$ cat src/rtl/serial_pkg.sv
// Shared definitions for the bit-serial subtractor.
// Holds the FSM state encoding and the default operand width.
package serial_pkg;

    localparam int DEFAULT_WIDTH = 8;

    typedef enum logic [1:0] {
        IDLE  = 2'd0,
        SHIFT = 2'd1,
        DONE  = 2'd2
    } state_t;

endpackage

$ cat src/rtl/full_subtractor.sv
// One-bit full subtractor cell: d = x - y - bin.
// Purely combinational; the borrow is held by the parent.
module full_subtractor (
    input  logic x,
    input  logic y,
    input  logic bin,
    output logic d,
    output logic bout
);

    assign d    = x ^ y ^ bin;
    assign bout = (~x & y) | (~(x ^ y) & bin);

endmodule

$ cat src/rtl/serial_subtractor.sv
// Bit-serial unsigned subtractor, LSB first, one bit per clock.
// Result and final borrow are registered and held until the next DONE.
module serial_subtractor
    import serial_pkg::*;
#(
    parameter int WIDTH = DEFAULT_WIDTH
) (
    input  logic             clk,
    input  logic             rst,
    input  logic             start,
    input  logic [WIDTH-1:0] a,
    input  logic [WIDTH-1:0] b,
    output logic             busy,
    output logic             done,
    output logic [WIDTH-1:0] diff,
    output logic             borrow_out
);

    localparam int CW = $clog2(WIDTH) + 1;

    state_t           state_q, state_d;
    logic [WIDTH-1:0] a_q, a_d;
    logic [WIDTH-1:0] b_q, b_d;
    logic [WIDTH-1:0] res_q, res_d;
    logic [WIDTH-1:0] diff_q, diff_d;
    logic             br_q, br_d;
    logic             borrow_q, borrow_d;
    logic [CW-1:0]    cnt_q, cnt_d;

    logic             fs_d;
    logic             fs_bout;
    logic [WIDTH-1:0] res_next;

    full_subtractor u_fs (
        .x    (a_q[0]),
        .y    (b_q[0]),
        .bin  (br_q),
        .d    (fs_d),
        .bout (fs_bout)
    );

    assign res_next = {fs_d, res_q[WIDTH-1:1]};

    // Next-state and datapath: load, shift one bit, publish result.
    always_comb begin
        state_d  = state_q;
        a_d      = a_q;
        b_d      = b_q;
        res_d    = res_q;
        diff_d   = diff_q;
        br_d     = br_q;
        borrow_d = borrow_q;
        cnt_d    = cnt_q;
        case (state_q)
            IDLE: begin
                if (start) begin
                    a_d     = a;
                    b_d     = b;
                    br_d    = 1'b0;
                    cnt_d   = '0;
                    state_d = SHIFT;
                end
            end
            SHIFT: begin
                a_d   = a_q >> 1;
                b_d   = b_q >> 1;
                res_d = res_next;
                br_d  = fs_bout;
                cnt_d = cnt_q + CW'(1);
                if (cnt_q == CW'(WIDTH - 1)) begin
                    diff_d   = res_next;
                    borrow_d = fs_bout;
                    state_d  = DONE;
                end
            end
            DONE: begin
                state_d = IDLE;
            end
            default: begin
                state_d = IDLE;
            end
        endcase
    end

    // State and datapath registers with synchronous reset.
    always_ff @(posedge clk) begin
        if (rst) begin
            state_q  <= IDLE;
            a_q      <= '0;
            b_q      <= '0;
            res_q    <= '0;
            diff_q   <= '0;
            br_q     <= 1'b0;
            borrow_q <= 1'b0;
            cnt_q    <= '0;
        end else begin
            state_q  <= state_d;
            a_q      <= a_d;
            b_q      <= b_d;
            res_q    <= res_d;
            diff_q   <= diff_d;
            br_q     <= br_d;
            borrow_q <= borrow_d;
            cnt_q    <= cnt_d;
        end
    end

    assign busy       = (state_q != IDLE);
    assign done       = (state_q == DONE);
    assign diff       = diff_q;
    assign borrow_out = borrow_q;

endmodule

$ cat config.mk
export PLATFORM = asap7
export DESIGN_NAME = serial_subtractor
export DESIGN_NICKNAME = d
export VERILOG_FILES = /design/src/rtl/serial_pkg.sv /design/src/rtl/full_subtractor.sv /design/src/rtl/serial_subtractor.sv
export SDC_FILE = /design/constraint.sdc
export NUM_CORES = 1
export LEC_CHECK = 0
export BUFFER_PORTS_ARGS = -buffer_cell BUFx2_ASAP7_75t_R
export CAP_MARGIN = 20
export CORE_MARGIN = 2
export CORE_UTILIZATION = 56
export CORNER = BC
export CTS_CLUSTER_DIAMETER = 30
export CTS_CLUSTER_SIZE = 24
export DETAILED_ROUTE_END_ITERATION = 8
export PLACE_DENSITY = 0.8
export SLEW_MARGIN = 10
export SYNTH_ARGS = -nofsm -noshare
export SYNTH_HDL_FRONTEND = slang
export SYNTH_SLANG_ARGS = --single-unit
$ cat constraint.sdc
# times in ps, capacitances in fF
create_clock -name clk -period 230 [get_ports clk]
set_input_delay 11.5 -clock clk [delete_from_list [all_inputs] [get_ports clk]]
set_output_delay 11.5 -clock clk [all_outputs]
set_load 0.5 [all_outputs]
==> impl_metrics.csv <==
group,metric,value,unit
status,status,"complete, no violations",
worst_setup_path,slowest_stage,"DFFHQNx1",
clock_tree,clkTransAtPathRegs,28,ps
clock_tree,cts_tree,"built",
global_routing,grt_max_degree,30,
global_routing,grt_pass1_wl,738,microns
clock_tree,cts-root-buf,"BUFx2",
pwr,fin_total_pwr,519,uW
routing,m2_length,175,microns
routing,dr.pass1.iters,2,
clock_tree,cts_buffer_depth,2,
worst_setup_path,r2r_cells,5,
sta,fmax,4980,MHz
routing,post_drt_wl_per_cell,1.61,microns
clock_tree,clk_latency,39,ps
min_path,hold_class,"input port to flop",
place,dp_hpwl,331,microns
routing,vias,1774,
worst_setup_path,crit_arrival,229,ps
sta,grt_setup_unrepaired,"false",
place,io_buffers,29,
worst_setup_path,worst_setup_path_end_kind,"flop",
finish,synthToLayoutAreaGrowth,18.6,%
floorplan,start_util,0.593,
sta,hold_viol,0,
finish,antennaDiodeCount,0,
routing,ant_nets,0,
pwr,power_frac_comb,0.156,
pwr,p_seq_frac,0.541,
worst_setup_path,crit_fanout,29,
pwr,p_per_area,17000,nW/um^2
pwr,switchingPower,135,uW
worst_setup_path,critical-path-max-stage-delay,57,ps
worst_setup_path,cp-start-kind,"flop",
worst_setup_path,required,258,ps
routing,wl,447,microns
pwr,p_leak,0.0169,uW
clock_tree,numCtsBuffers,5,
routing,first_iter_violations,39,
sta,setup_tns,0,ps
synth,synth_nets,204,
floorplan,fp.dieW,10.8,microns
clock_tree,cts_hold_buffers,17,
pwr,peakVddDrop,0.00342,V
clock_tree,post-cts-setup-buffers,0,
sta,finalMaxSlewViolations,0,
synth,synthCells,184,
min_path,hold_end,"a_q[1]",
pwr,power_frac_clock,0.303,
floorplan,ios,30,
pwr,internal_power,384,uW
worst_setup_path,crit_chain,"INVx1 > NAND2x1 > BUFx6f > OA21x2 > AOI221x1",
floorplan,fp-row-count,24,
floorplan,die-height,10.8,microns
sta,min_period,201,ps
pwr,switching_share,0.260,
worst_setup_path,r2r_end,"a_q[3]",
sta,clock_skew,3.43,ps
min_path,hold_start,"a[1]",
synth,synth_async_sr_flop_share,0,
finish,drive_gt1_frac,0.445,
synth,ys.flop_type,"DFFHQNx1",
clock_tree,h-tree-depth,2,
floorplan,core,43.4,sq um
synth,ys_seq_elements,39,
finish,stdcell_count,277,
routing,post_drt_via_cell_ratio,6.40,
place,globalplace.congestion,0.511,
synth,synthDistinctLibCells,23,
synth,syn-cell-area,25.7,sq um
sta,setup_violations,0,
synth,yosysSeqAreaShare,0.442,
sta,timing.final.ws_setup,29.1,ps
synth,synth_warnings,1,
worst_setup_path,rr_startpoint,"state_q[0]",
clock_tree,cts_sinks,39,
finish,nNetsFinal,248,
sta,tightest_slew,83.8,ps
routing,route.m4.wl,34,microns
min_path,min_path_cells,4,
finish,fin_util,0.704,
floorplan,die_area,116,sq um
place,placedCellCount,251,
sta,fin_crit_sh,0.874,
place,place_ws,33.7,ps
sta,max-slew-margin-rel,0.738,
global_routing,grt-ovfl-total,0,
global_routing,first_global_vias,1673,
clock_tree,ctsResizeCount,0,
run,drv_cap,0,
worst_setup_path,reg2reg_slack,29,ps
synth,synth_area_per_cell,0.140,sq um
routing,wl_m3,215,microns
worst_setup_path,path_class,"flop to flop",
routing,drc,0,
global_routing,grt_usage,0.0489,
[cells in the mapped netlist (2+ instances only)]
cell type,number,share of area
OR3x1,2,0.0068
DFFHQNx1,39,0.44
OA21x2,16,0.063
BUFx3,2,0.0068
AND2x2,4,0.014
OR4x2,2,0.0091
OA211x2,19,0.086
NOR2x1,3,0.010
BUFx6f,2,0.011
AOI221x1,14,0.11
AO22x1,2,0.010
INVx1,27,0.046
AO21x1,8,0.027
BUFx2,10,0.028
NAND2x1,26,0.088
[worst max-delay path by stage]
| stage | to | slack, ps | startpoint |
|---|---|---|---|
| final | a_q[3] | 29 | state_q[0] |
| after global routing | a_q[1] | 23 | state_q[0] |
| after CTS | b_q[6] | 35 | state_q[0] |
| after detailed placement | diff[5] | 34 | state_q[0] |
| after global placement | diff[6] | 37 | state_q[0] |
| after floorplan | diff[7] | 58 | state_q[0] |
[per-stage QoR]
stage	hold WS (ps)	cell area, sq um
2_1_floorplan	19.7	25.7
3_5_place_dp	33.5	28.4
5_1_grt	0.849	30.5
4_1_cts	0.819	30.5
3_3_place_gp	32.9	28.4
6_report	1.40	30.5
[kinds of logic after synthesis]
logic type               share of synthesized area
AO/OA/AOI/OAI                                0.318
flip-flops                                   0.442
AND/OR/NAND/NOR                              0.135
buffers and inverters                       0.0968
adder cells (fa/ha/maj)                    0.00793
[layout by cell type (no fill, tap or decap), types with 2 or more instances in the layout]
master	synthesis	final
OR4x2	2	2
NOR2x1	3	3
OA211x2	19	19
AOI221x1	14	14
OA21x2	16	16
AO21x1	8	8
BUFx2	10	52
BUFx3	2	4
NAND2x1	26	26
DFFHQNx1	39	39
OR3x1	2	2
AND2x2	4	4
INVx1	27	27
AO22x1	2	2
[metal layers]
| layer | part of all wire | GRT usage | vias up |
|---|---|---|---|
| M1 | - | - | 718 |
| M2 | 0.39 | 0.101 | 946 |
| M3 | 0.48 | 0.0964 | 87 |
| M4 | 0.076 | 0.0209 | 23 |
| M5 | 0.049 | 0.0200 | 0 |
| M6 | 0 | 0 | 0 |
| M7 | 0 | 0 | - |
[state kept, by name, summed over array words and instances (netlist names)]
| name | count |
|---|---|
| res_q | 7 |
| a_q | 8 |
| br_q | 1 |
| state_q | 2 |
| b_q | 8 |
| diff | 8 |
| cnt_q | 4 |
| borrow_out | 1 |
[power by group through the flow]
stage | combinational (uW) | clock [uW] | sequential [uW]
2_1_floorplan | 63.8 | 0 | 288
3_3_place_gp | 72.7 | 0 | 290
3_5_place_dp | 74.2 | 0 | 290
4_1_cts | 80.7 | 158 | 281
5_1_grt | 84.6 | 164 | 281
6_report | 80.8 | 157 | 281
[area by class of cell]
cell class | count | area [sq um]
repair buffers | 52 | 3.92
flip-flops and latches | 39 | 11.4
multi-input cells | 103 | 11.9
well taps | 48 | 1.40
clock inverters | 1 | 0.0729
inverters | 27 | 1.18
fillers | 211 | 12.8
clock buffers | 7 | 0.714
[critical path, delay by kind of cell (launching register included)]
kind	cells	cell delay, ps
flops	1	57
simple gates	1	27
compound gates	2	36
buf+inv	2	59
Note: power is estimated with default switching activity, not from simulation.
